## config.mk

```make
export PLATFORM = asap7
export DESIGN_NAME = idx_to_mask_acc
export DESIGN_NICKNAME = d
export VERILOG_FILES = /design/src/rtl/idx_to_mask_acc_pkg.sv /design/src/rtl/idx_to_mask_acc_dec.sv /design/src/rtl/idx_to_mask_acc.sv
export SDC_FILE = /design/constraint.sdc
export NUM_CORES = 1
export LEC_CHECK = 0
export ABC_AREA = 1
export BUFFER_PORTS_ARGS = -buffer_cell BUFx2_ASAP7_75t_R
export CAP_MARGIN = 40
export CORE_MARGIN = 2
export CORE_UTILIZATION = 55
export CORNER = TC
export CTS_BUF_LIST = BUFx4_ASAP7_75t_R BUFx8_ASAP7_75t_R BUFx16f_ASAP7_75t_R
export CTS_CLUSTER_SIZE = 16
export DETAILED_ROUTE_END_ITERATION = 6
export PLACE_DENSITY = 0.84
export SLEW_MARGIN = 10
export SYNTH_ARGS = -nofsm -noshare
export SYNTH_HDL_FRONTEND = slang
export SYNTH_SLANG_ARGS = --single-unit
```

## constraint.sdc

```tcl
# times in ps, capacitances in fF
create_clock -name clk -period 384 [get_ports clk]
set_input_delay 38.4 -clock clk [delete_from_list [all_inputs] [get_ports clk]]
set_output_delay 38.4 -clock clk [all_outputs]
set_load 2 [all_outputs]
```

## src/rtl/idx_to_mask_acc_pkg.sv

```systemverilog
// Shared definitions for the index-to-mask accumulator: FSM state codes and
// the index-to-one-hot helper used by the decoder.
package idx_to_mask_acc_pkg;

  // Widest mask the helper can decode; instances must keep W at or below this.
  localparam int MAX_W = 1024;

  // FSM state codes (plain constants so legacy code can compare against them).
  localparam logic [0:0] ACCUM = 1'b0;
  localparam logic [0:0] HOLD  = 1'b1;

  // Returns a one-hot vector with bit idx set, or all zeros when idx >= w.
  // Callers truncate the result to their own mask width.
  function automatic logic [MAX_W-1:0] idx_to_onehot(input int unsigned idx,
                                                     input int unsigned w);
    logic [MAX_W-1:0] one;
    one    = '0;
    one[0] = 1'b1;
    if (idx < w) begin
      idx_to_onehot = one << idx;
    end else begin
      idx_to_onehot = '0;
    end
  endfunction

endpackage

```

## src/rtl/idx_to_mask_acc_dec.sv

```systemverilog
// D-to-W one-hot decoder with an in-range flag. Indices at or above W decode
// to an all-zero vector so they never touch the accumulator.
module idx_to_mask_acc_dec
  import idx_to_mask_acc_pkg::*;
#(
  parameter int W = 32,
  parameter int D = $clog2(W)
) (
  input  logic [D-1:0] idx,
  output logic [W-1:0] onehot,
  output logic         in_range
);

  // Decode the index; out-of-range values only raise the flag.
  always_comb begin
    onehot   = W'(idx_to_onehot(32'(idx), W));
    in_range = (32'(idx) < W);
  end

endmodule

```

## src/rtl/idx_to_mask_acc.sv

```systemverilog
// Index-to-mask accumulator: ORs a stream of decoded bit indices into a W-bit
// mask and, once the beat flagged last is accepted, presents the finished mask
// with its population count plus duplicate and out-of-range flags.
module idx_to_mask_acc
  import idx_to_mask_acc_pkg::*;
#(
  parameter int W                = 32,
  parameter int OPT_OUTPUT_ZEROS = 0,
  parameter int D                = $clog2(W),
  parameter int C                = $clog2(W + 1)
) (
  input  logic         clk,
  input  logic         rst,
  input  logic         in_vld,
  input  logic [D-1:0] in_idx,
  input  logic         in_last,
  output logic         in_rdy,
  output logic         out_vld,
  output logic [W-1:0] out_mask,
  output logic [C-1:0] out_cnt,
  output logic         out_dup,
  output logic         out_oor,
  input  logic         out_rdy
);

  logic [0:0]   state;
  logic [W-1:0] acc;
  logic [C-1:0] cnt;
  logic         dup;
  logic         oor;

  logic [W-1:0] onehot;
  logic         in_range;
  logic         accept;
  logic         already_set;
  logic         release_mask;

  idx_to_mask_acc_dec #(
    .W (W),
    .D (D)
  ) u_dec (
    .idx      (in_idx),
    .onehot   (onehot),
    .in_range (in_range)
  );

  // Handshake decodes; both ready/valid come straight from the registered state
  // so neither depends combinationally on the opposite side's valid/ready.
  always_comb begin
    in_rdy       = (state == ACCUM);
    out_vld      = (state == HOLD);
    accept       = in_vld && in_rdy;
    release_mask = out_vld && out_rdy;
    already_set  = ((acc & onehot) != '0);
  end

  // Accumulate accepted beats, park in HOLD after the last one, and clear
  // everything once the consumer takes the mask.
  always_ff @(posedge clk) begin
    if (rst) begin
      state <= ACCUM;
      acc   <= '0;
      cnt   <= '0;
      dup   <= 1'b0;
      oor   <= 1'b0;
    end else begin
      case (state)
        ACCUM: begin
          if (accept) begin
            if (in_range) begin
              if (already_set) begin
                dup <= 1'b1;
              end else begin
                acc <= acc | onehot;
                cnt <= cnt + C'(1);
              end
            end else begin
              oor <= 1'b1;
            end
            if (in_last) begin
              state <= HOLD;
            end
          end
        end
        HOLD: begin
          if (release_mask) begin
            state <= ACCUM;
            acc   <= '0;
            cnt   <= '0;
            dup   <= 1'b0;
            oor   <= 1'b0;
          end
        end
        default: begin
          state <= ACCUM;
        end
      endcase
    end
  end

  // Present the live accumulator; in HOLD it is frozen until the handshake.
  always_comb begin
    out_mask = (OPT_OUTPUT_ZEROS != 0) ? ~acc : acc;
    out_cnt  = cnt;
    out_dup  = dup;
    out_oor  = oor;
  end

endmodule

```

# Word-level counts from Yosys, hierarchy flattened
# Cells that the tools add are included.
# word_totals
wordCells	37
regBits	41
# classes
eq_ne	4
n_reduce_logical	6
n_shift	1
add_sub_neg	1
muxes	17
n_bitwise	3
# op_table
operator	n
$mux W32	3
$pmux W32 S2	1
$and A32 B32 Y32	1
$or A32 B32 Y32	1
$reduce_bool A32 Y1	1
$shl A1 B5 Y32 const A	1
$mux W6	3
$pmux W6 S2	1
$mux W1	7
$add A6 B1 Y6 const B	1
$ne A2 B1 Y1 const B	3
$reduce_and A3 Y1	2
$pmux W1 S2	2
$logic_and A1 B1 Y1	2
$ne A2 B2 Y1 const B	1
$reduce_and A2 Y1	1
$not A1 Y1	1

# Logic depth before layout (Yosys ltp)
# Gate-level depths: netlist (run 1).
# logic_depth
word_depth	6
ltp_mapped	14
depth_no_buf	12

# Cells and area by module
# A second synthesis (run 1) with hierarchy kept.
# hier_totals
hier_cells	418
hier_area_um2	54.777
# by_module_without_submodules
mod	area_each_um2	instances	seq_area_each_um2	cells_each
idx_to_mask_acc	45.679	1	11.956	363
idx_to_mask_acc_dec	9.098	1	0.000	55

# Least setup slack after synthesis (run 1)
# Ideal clock, no wire load.
# synth_timing
path_kind	input-to-reg
startpoint	input port in_idx[2]
endpoint	register acc[20], in the netlist out_mask[20]
n_path_buf	3
cell_stages	13
setup_ps	21.5
arrival_ps	295.6
setup_slack_ps	66.9
path_cell_list	BUFx6f INVx3 AND4x1 NAND2x1 OAI22x1 NOR2x1 NAND3x2 INVx2 AOI21x1 BUFx6f BUFx12f OAI21x1 AOI21x1
# synth_via
elab_chain_len	5
elab_cells_between_ends	9
classes_between	eq/ne: 1; shift: 1; mux: 3; bitwise: 2; reduce/logical: 2
# synth_lines
item	line	text
start: declaration	idx_to_mask_acc.sv:15	input logic [D-1:0] in_idx,
$shl A1 B5 Y32 *	idx_to_mask_acc_pkg.sv:20	idx_to_onehot = one << idx;
$and A32 B32 Y32 / $or A32 B32 Y32 (equally long branches)	idx_to_mask_acc.sv:54, idx_to_mask_acc.sv:74	
$reduce_bool A32 Y1 / $mux W32 (equally long branches)	idx_to_mask_acc.sv:54, idx_to_mask_acc.sv:71	
$ne A2 B2 Y1 (no line) / $mux W32 (equally long branches)	n/a	
$reduce_and A3 Y1 (no line) / $pmux W32 S2 (equally long branches)	n/a	
end signal: assignment	idx_to_mask_acc.sv:74	acc <= acc | onehot;
end: declaration	idx_to_mask_acc.sv:27	logic [W-1:0] acc;
# Mark *: on every way between the ends. The rest lies on a longest branch, timed or not. The select of a mux whose other input is x is not followed.
# A chain may end at the register's enable or synchronous reset.

# Worst setup path after layout (run 1)
# layout_timing
startpoint	register acc[23], in the netlist out_mask[23]
endpoint	register cnt[0], in the netlist out_cnt[0]
# layout_via
elab_chain_len	4
# layout_lines
item	line	text
$and A32 B32 Y32	idx_to_mask_acc.sv:54	already_set = ((acc & onehot) != '0);
$reduce_bool A32 Y1	idx_to_mask_acc.sv:54	
$ne A2 B2 Y1 (no line)	n/a	
$reduce_and A3 Y1 (no line)	n/a	
end signal: assignment	idx_to_mask_acc.sv:75	cnt <= cnt + C'(1);
end: declaration	idx_to_mask_acc.sv:28	logic [C-1:0] cnt;
# No other way between the ends.

==> flow_summary.yaml, run 1 <==
outcome:
  outcome: "complete, no violations"
sta:
  rsz0062_at_grt: "no"
  hold_viol_final: 0
  slew-limit-headroom_pct: 41.9
  setup_viol: 0
  skew_ps: 3.16
  layout_setup_ws_ps: 65.0
  slew_violations: 0
  tightest_slew_ps: 186
  tns_ps: 0
  post-route-min-period_ps: 319
  timing.fmax_mhz: 3130
  fin_crit_sh_pct: 83.1
routing:
  drt_first_iter_violations: 105
  vias: 3936
  ant_nets: 0
  remaining_drc_errors: 0
  drt_first_pass_iters: 4
  viasPerCell: 7.16
  finalWirelength_microns: 1160
  wl_per_cell_microns: 2.10
critical_path:
  critPathTopFamily: "simple AND/OR/NAND/NOR gates"
  cp-start-kind: "flip-flop"
  critPathKind: "reg -> reg"
  slowest_stage: "DFFHQNx1"
  critPathMaxStageDelay_ps: 51
  path_cells: "INVx1, AND4x1, NOR2x1, NAND2x1, NOR2x1, NAND3x2, NOR2x2, BUFx6f, NAND2x1, OAI21x1, NOR2x1"
  cp.arrival_ps: 365
  cp.required_ps: 430
  endpoint_kind: "flip-flop"
  path_buf_inv: 2
  cp_max_fo: 22
  crit_top_cell: "NOR2x1"
grt:
  grt_use_total_pct: 7.14
  grt_pass1_wl_microns: 1870
  grt_pass1_vias: 3640
  grt_max_degree: 40
  gr-total-overflow: 0
flow_run:
  drv_cap: 0
clocking:
  cts_sinks: 40
  path_clk_slew_ps: 26
  cts_inserted_buffers: 5
  post-cts-setup-buffers: 0
  insertion_delay_ps: 58
  ctsResizeCount: 0
  cts-root-buf: "BUFx4"
  ctsHoldBuffers: 0
  cts_htree_levels: 2
  cts_tree: "built"
  clk_path_buf_depth: 2
place:
  place_ws_ps: 16.4
  place_congestion: 0.619
  placed_cells: 542
  numPortBuffers: 50
  dp_hpwl_microns: 902
synthesis:
  synth_top_area_share_pct: 21.0
  ys_top_cells_by_area: "DFFHQNx1, NAND3x1, OAI21x1"
  synth_nets: 449
  ys_top_cells_by_count: "NAND3x1, INVx1, OAI21x1"
  synth-seq-area-share_pct: 21.0
  syn_inst: 439
  netlist_area_sq_um: 55.5
  synthDistinctLibCells: 32
  ys_seq_elements: 40
  yosys.area.top_type: "DFFHQNx1"
  yosys_most_used_dff: "DFFHQNx1"
  yosys_warnings: 1
  syn-mean-instance-area_sq_um: 0.126
  synth.most_common_cell: "NAND3x1"
  ys_async_sr_fraction_pct: 0
power:
  p_per_area_nw_per_um2: 5360
  total_leakage_power_nw: 52.1
  vdd_ir_drop_max_uv: 1800
floorplan:
  die_w_microns: 14.0
  core_sq_um: 97.1
  rows: 36
  start_util_pct: 57.1
  die_height_microns: 14.0
  io_pins: 52
  die_area_sq_um: 197
final_layout:
  antennaDiodeCount: 0
  drive_gt1_share_pct: 20.7
  syn2layout_area_growth_pct: 8.07
  fin_nets: 487
  instances_no_fill: 550
min_path:
  min_path_type: "in -> reg"
[final timing paths]
kind,from,to,slack (ps),cells past startpoint
max,out_mask[23]$_SDFFE_PP0P_,out_cnt[0]$_SDFFE_PP0P_,65,11
min,in_last,out_vld$_SDFF_PP0_,16,3
max reg2reg,out_mask[23]$_SDFFE_PP0P_,out_cnt[0]$_SDFFE_PP0P_,65,11
min reg2reg,out_dup$_SDFFE_PP0P_,out_dup$_SDFFE_PP0P_,68,2
[cell usage in the layout, fill, tap and decap left out, types with 2 or more instances in the layout]
cell       n
INVx3      3
BUFx2     50
BUFx3      8
AND4x1     6
BUFx4      5
AOI21x1   39
DFFHQNx1  40
INVx1     52
NAND2x1   37
OR3x1      4
NAND3x1   59
AND2x2     4
AOI22x1    2
BUFx6f     8
AND3x1     7
AO21x1    26
NOR2x1    43
NOR3x1    16
BUFx16f    2
OAI21x1   44
INVx2      2
OA21x2     4
NAND3x2    6
NOR2x2     2
[layer usage]
layer	share of wire (%)	wire length (microns)	global-route usage, %	vias to the layer above
M7	0	0	0	-
M6	0	0	0	0
M5	3.5	40	1.66	0
M4	11	128	2.20	39
M3	50	576	14.6	221
M2	36	411	16.1	2154
M1	-	-	-	1522
[registers in the layout (all words and copies together) (netlist names)]
register	cells
out_mask	32
out_cnt	6
out_dup	1
out_vld	1
[cell families (layout without fill, tap and decap cells)]
| family | after synthesis | count (layout) | share of synthesized area (%) |
|---|---|---|---|
| other | 1 | 1 | 0.0788 |
| and+or+nand+nor | 189 | 189 | 42.8 |
| AOI/OAI and AO/OA | 116 | 116 | 23.1 |
| DFF | 40 | 40 | 21.0 |
| buffers and inverters | 93 | 132 | 13.0 |
[power by group]
group | total [mW] | internal (mW) | switching, mW
clock | 0.114 | 0.0674 | 0.0462
combinational | 0.0784 | 0.0215 | 0.0569
sequential | 0.130 | 0.127 | 0.00275
[cell type report]
| cell class | count | area, sq um |
|---|---|---|
| Inverter | 58 | 2.76 |
| Tie cell | 1 | 0.0437 |
| Sequential cell | 40 | 11.7 |
| Timing Repair Buffer | 66 | 5.51 |
| Fill cell | 481 | 37.1 |
| Multi-Input combinational cell | 305 | 36.6 |
| Tap cell | 72 | 2.10 |
| Clock buffer | 8 | 1.33 |
[stage by stage]
stage	power, mW	util (%)	cell area [sq um]	hold WS [ps]
after floorplan	0.211	-	55.5	63.9
after global placement	0.212	60.4	58.6	66.6
after detailed placement	0.213	60.4	58.6	68.0
after CTS	0.322	61.8	60.0	15.7
after global routing	0.328	61.8	60.0	15.9
final	0.322	61.8	60.0	15.7
[worst register-to-register path, stage by stage, from the launching register on]
cell      delay (ps)
DFFHQNx1          51
INVx1             28
AND4x1            42
NOR2x1            14
NAND2x1           17
NOR2x1            20
NAND3x2           21
NOR2x2            16
BUFx6f            35
NAND2x1           37
OAI21x1           14
NOR2x1            12
Power figures use the tool's default switching activity.
==> run 2, diff against run 1 <==
Clock period 384 ps to 300 ps, I/O delays scaled along.
==> run 2 against run 1 <==
Register-to-register slack worse by 55 ps. Worst hold slack lost 7.4 ps. Routed wire length is 9.6% higher. Total power up 23%. Via count up 7.4%. Utilization rose by 5.9 points. Sequential share of layout area is 1.7 points lower. Flip-flop and latch count stayed put. Global-route usage increased by 0.77 points. Combinational power rose by 52%. Non-clock buffer count is 52 higher. Highest routed layer is now M6.
==> flow_summary.yaml, run 2 (synthesized netlist as in run 1, its figures left out) <==
routing:
  wl_m3_microns: 619
  m4_length_microns: 153
  ant_nets: 0
  drt_first_iter_violations: 78
  wl_per_cell_microns: 2.11
  viasPerCell: 7.02
  finalWirelength_microns: 1270
  drt_first_pass_iters: 4
  vias: 4228
  remaining_drc_errors: 0
  wl_m2_microns: 453
sta:
  fin_crit_sh_pct: 97.2
  layout_setup_ws_ps: 8.48
  slew-limit-headroom_pct: 52.5
  hold_viol_final: 0
  tightest_slew_ps: 152
  skew_ps: 3.14
  setup_viol: 0
  hold_ws_ps: 8.28
  rsz0062_at_grt: "no"
  timing.fmax_mhz: 3430
  post-route-min-period_ps: 292
  slew_violations: 0
clocking:
  cts_htree_levels: 2
  post-cts-setup-buffers: 0
  cts-root-buf: "BUFx4"
  cts_inserted_buffers: 5
  path_clk_slew_ps: 25
  ctsHoldBuffers: 0
  cts_tree: "built"
  insertion_delay_ps: 58
  clk_path_buf_depth: 2
  cts_sinks: 40
final_layout:
  instances_no_fill: 602
  final_common_cell: "NAND3x1"
  fill_cells: 484
  fin_nets: 539
  multi_input_area_sq_um: 37.1
  drive_gt1_share_pct: 30.4
  syn2layout_area_growth_pct: 18.3
  seq_area_sq_um: 11.7
  antennaDiodeCount: 0
  largest_reg_flops: 32
  final_cell_mix: "NAND3x1, BUFx2, BUFx3"
grt:
  grt_use_total_pct: 7.91
  grt_pass1_wl_microns: 2040
  grt_max_degree: 39
  gr-total-overflow: 0
  grt_pass1_vias: 3988
place:
  dp_hpwl_microns: 1010
  numPortBuffers: 50
  placed_cells: 594
  place_ws_ps: -44.9
  place_congestion: 0.639
power:
  vdd_ir_drop_max_uv: 2210
  total_leakage_power_nw: 62.4
  p_per_area_nw_per_um2: 6010
critical_path:
  crit_top_cell: "AOI21x1"
  critPathTopFamily: "simple AND/OR/NAND/NOR gates"
  cp.required_ps: 342
  cp_max_fo: 13
  critPathMaxStageDelay_ps: 33
  path_buf_inv: 4
  cp-start-kind: "input port"
  r2r_setup_slack_ps: 10
  path_cells: "BUFx2, BUFx3, NOR2x2, NAND3x1, OR3x1, NAND2x1, NOR2x1, NAND3x2, INVx2, AOI21x1, BUFx6f, OAI21x1, AOI21x1"
  cp.arrival_ps: 334
  critPathKind: "in -> reg"
  endpoint_kind: "flip-flop"
  slowest_stage: "BUFx3"
floorplan:
  core_sq_um: 97.1
  rows: 36
  die_w_microns: 14.0
  die_area_sq_um: 197
  die_height_microns: 14.0
  io_pins: 52
  start_util_pct: 57.1
outcome:
  outcome: "complete, no violations"
flow_run:
  drv_cap: 0
min_path:
  min_path_type: "in -> reg"
==> run 2: cell types whose count changed in the layout (fill, tap and decap cells not counted), moves of 3 or more <==
cell     change
BUFx3       +42
NAND3x1      -3
INVx1        -3
NAND3x2      +3
BUFx6f       +9
INVx2        +3
==> run 2: tightest hold or removal path: stages <==
cell,delay [ps]
BUFx2,15
AO21x1,18
AND2x2,19
==> run 2: final cells by class <==
cell class / instances / area share [%]
tie cells: 1 / 0.0666
multi-input cells: 305 / 56.5
clock inverters: 1 / 0.111
flip-flops and latches: 40 / 17.8
well taps: 72 / 3.20
repair buffers: 118 / 16.7
clock buffers: 7 / 1.31
inverters: 58 / 4.40
==> run 2: routing by layer <==
metal	up-vias	global-route usage [%]	share of wire, %
M7	-	0	0
M6	0	0	0.24
M5	2	1.60	3.0
M4	38	2.52	12
M3	289	16.1	49
M2	2276	18.1	36
M1	1623	-	-
==> run 2: final timing paths <==
| path | from | end | depth (start not counted) |
|---|---|---|---|
| max | in_idx[1] | out_mask[7]$_SDFFE_PP0P_ | 13 |
| min | in_last | out_vld$_SDFF_PP0_ | 3 |
| max reg2reg | out_mask[7]$_SDFFE_PP0P_ | out_mask[29]$_SDFFE_PP0P_ | 9 |
| min reg2reg | out_dup$_SDFFE_PP0P_ | out_dup$_SDFFE_PP0P_ | 2 |
==> run 2: per-stage QoR <==
step / util [%] / power (mW) / area, sq um / TNS, ps
floorplan: - / 0.273 / 56.6 / -95.2
global placement: 66.6 / 0.290 / 64.7 / -1390
detailed placement: 66.6 / 0.292 / 64.7 / -1616
CTS: 67.6 / 0.395 / 65.6 / 0
global route: 67.6 / 0.404 / 65.7 / 0
finish: 67.6 / 0.395 / 65.7 / 0
==> run 2: what timing repair did <==
action | CTS | global route
resized for setup | 0 | 2
endpoints found under the setup margin | 0 | 6
endpoints found under the hold margin | 0 | 0
==> run 2: power breakdown <==
group | internal (mW) | leakage [nW] | switching, mW
sequential | 0.162 | 8.79 | 0.00327
clock | 0.0538 | 1.15 | 0.0558
combinational | 0.0407 | 52.5 | 0.0787
==> run 3, diff against run 2 <==
Settings changed: CORE_MARGIN 2 to 1.
==> run 3 against run 2 <==
Worst hold slack lost 1.3 ps. Global-route usage grew 2.4 points. Fmax grew 2.5%. First-iteration DRC count grew 26%. Routed wire length shrank 5.2%. Total power shrank 4.0%. Final cell count grew 0.50%. Die area shrank 26%. Critical path depth shrank 2. Flip-flop and latch count is the same. Worst setup slack gained 7.1 ps.
==> flow_summary.yaml, run 3 (synthesized netlist as in run 1, its figures left out) <==
outcome:
  outcome: "complete, no violations"
final_layout:
  instances_no_fill: 605
  largest_reg_flops: 32
  fin_nets: 542
  drive_gt1_share_pct: 30.6
  seq_area_sq_um: 11.7
  final_cell_mix: "NAND3x1, BUFx2, BUFx3"
  multi_input_area_sq_um: 37.1
  antennaDiodeCount: 0
  final_common_cell: "NAND3x1"
  syn2layout_area_growth_pct: 18.3
  fill_cells: 489
  design_area_sq_um: 65.7
routing:
  ant_nets: 0
  wl_m2_microns: 420
  remaining_drc_errors: 0
  vias: 4238
  wl_m3_microns: 617
  finalWirelength_microns: 1200
  drt_first_pass_iters: 4
  m4_length_microns: 132
  wl_per_cell_microns: 1.99
  drt_first_iter_violations: 98
  viasPerCell: 7.00
critical_path:
  cp_max_fo: 15
  critPathKind: "reg -> reg"
  cp.arrival_ps: 331
  cp.depth: 11
  cp-start-kind: "flip-flop"
  cp.required_ps: 347
  path_cells: "INVx2, AND4x1, NOR2x1, NAND2x1, NOR2x1, NAND3x2, NOR2x2, BUFx12f, NAND2x1, OAI21x1, NOR2x1"
  r2r_cells: 11
  endpoint_kind: "flip-flop"
  crit_top_cell: "NOR2x1"
  slowest_stage: "DFFHQNx1"
  critPathTopFamily: "simple AND/OR/NAND/NOR gates"
  path_buf_inv: 2
  critPathMaxStageDelay_ps: 56
power:
  total_leakage_power_nw: 62.1
  p_sw_share_pct: 36.2
  vdd_ir_drop_max_uv: 2380
  switching_power_uw: 137
  power_frac_clock_pct: 24.8
  pwr-share-seq_pct: 43.7
  p_int_uw: 242
  p_comb_share_pct: 31.6
  p_per_area_nw_per_um2: 5770
clocking:
  path_clk_slew_ps: 27
  cts_inserted_buffers: 5
  cts_tree: "built"
  cts-root-buf: "BUFx4"
  cts_sinks: 40
  insertion_delay_ps: 58
  clk_path_buf_depth: 2
  post-cts-setup-buffers: 0
  cts_htree_levels: 2
sta:
  tightest_slew_ps: 94.4
  hold_ws_ps: 6.98
  timing.fmax_mhz: 3520
  hold_viol_final: 0
  post-route-min-period_ps: 284
  skew_ps: 4.52
  slew-limit-headroom_pct: 70.5
  rsz0062_at_grt: "no"
  fin_crit_sh_pct: 94.8
  layout_setup_ws_ps: 15.6
  tns_ps: 0
  slew_violations: 0
  setup_viol: 0
place:
  place_congestion: 0.597
  place_ws_ps: -46.7
  placed_cells: 596
  place_area_sq_um: 64.7
  numPortBuffers: 50
  dp_hpwl_microns: 954
flow_run:
  drv_cap: 0
floorplan:
  rows: 36
  die_area_sq_um: 145
  io_pins: 52
  die_height_microns: 12.0
  start_util_pct: 57.1
  core_sq_um: 97.1
  die_w_microns: 12.0
grt:
  grt_max_degree: 39
  gr-total-overflow: 0
  grt_pass1_vias: 4118
  grt_pass1_wl_microns: 1980
  grt_use_total_pct: 10.3
min_path:
  min_path_type: "in -> reg"
  hold_depth: 3
==> run 3: cell type report <==
cell class	count	area share [%]
Sequential cell	40	17.8
Clock inverter	2	0.200
Clock buffer	6	0.933
Multi-Input combinational cell	305	56.5
Tap cell	72	3.20
Timing Repair Buffer	121	16.9
Inverter	58	4.37
Tie cell	1	0.0666
==> run 3: worst paths after layout <==
check                            startpoint                 endpoint  slack [ps]
hold reg to reg        out_dup$_SDFFE_PP0P_     out_dup$_SDFFE_PP0P_          68
hold / removal                      in_last       out_vld$_SDFF_PP0_           7
setup reg to reg  out_mask[27]$_SDFFE_PP0P_  out_cnt[0]$_SDFFE_PP0P_          16
setup / recovery  out_mask[27]$_SDFFE_PP0P_  out_cnt[0]$_SDFFE_PP0P_          16
==> run 3: per-stage QoR <==
step | power, mW | util (%)
2_1_floorplan | 0.273 | -
3_3_place_gp | 0.289 | 66.6
3_5_place_dp | 0.291 | 66.6
4_1_cts | 0.378 | 67.4
5_1_grt | 0.389 | 67.6
6_report | 0.379 | 67.6
==> run 3: worst reg2reg max path, stage by stage, from the launching register on <==
cell and delay [ps]:
DFFHQNx1 56, INVx2 16, AND4x1 35, NOR2x1 13, NAND2x1 17, NOR2x1 21
NAND3x2 21, NOR2x2 21, BUFx12f 28, NAND2x1 21, OAI21x1 13, NOR2x1 12
==> run 3: per-layer routing <==
layer | vias to the layer above | track usage, % | part of all wire, %
M7 | - | 0 | 0
M6 | 0 | 0 | 0.25
M5 | 2 | 2.05 | 2.3
M4 | 41 | 2.88 | 11
M3 | 263 | 22.3 | 51
M2 | 2304 | 22.2 | 35
M1 | 1628 | - | -
==> run 3: what timing repair did <==
action | in CTS | in global routing
hold buffers | 0 | 1
hold endpoints to repair | 0 | 1
endpoints found under the setup margin | 0 | 1
resized for setup | 0 | 3
==> run 3: power groups by stage <==
stage	Clock (mW)	Combinational (mW)	Sequential, mW
floorplan	0	0.101	0.173
global placement	0	0.117	0.172
detailed placement	0	0.118	0.172
CTS	0.0939	0.119	0.165
global route	0.0993	0.124	0.166
finish	0.0939	0.120	0.165
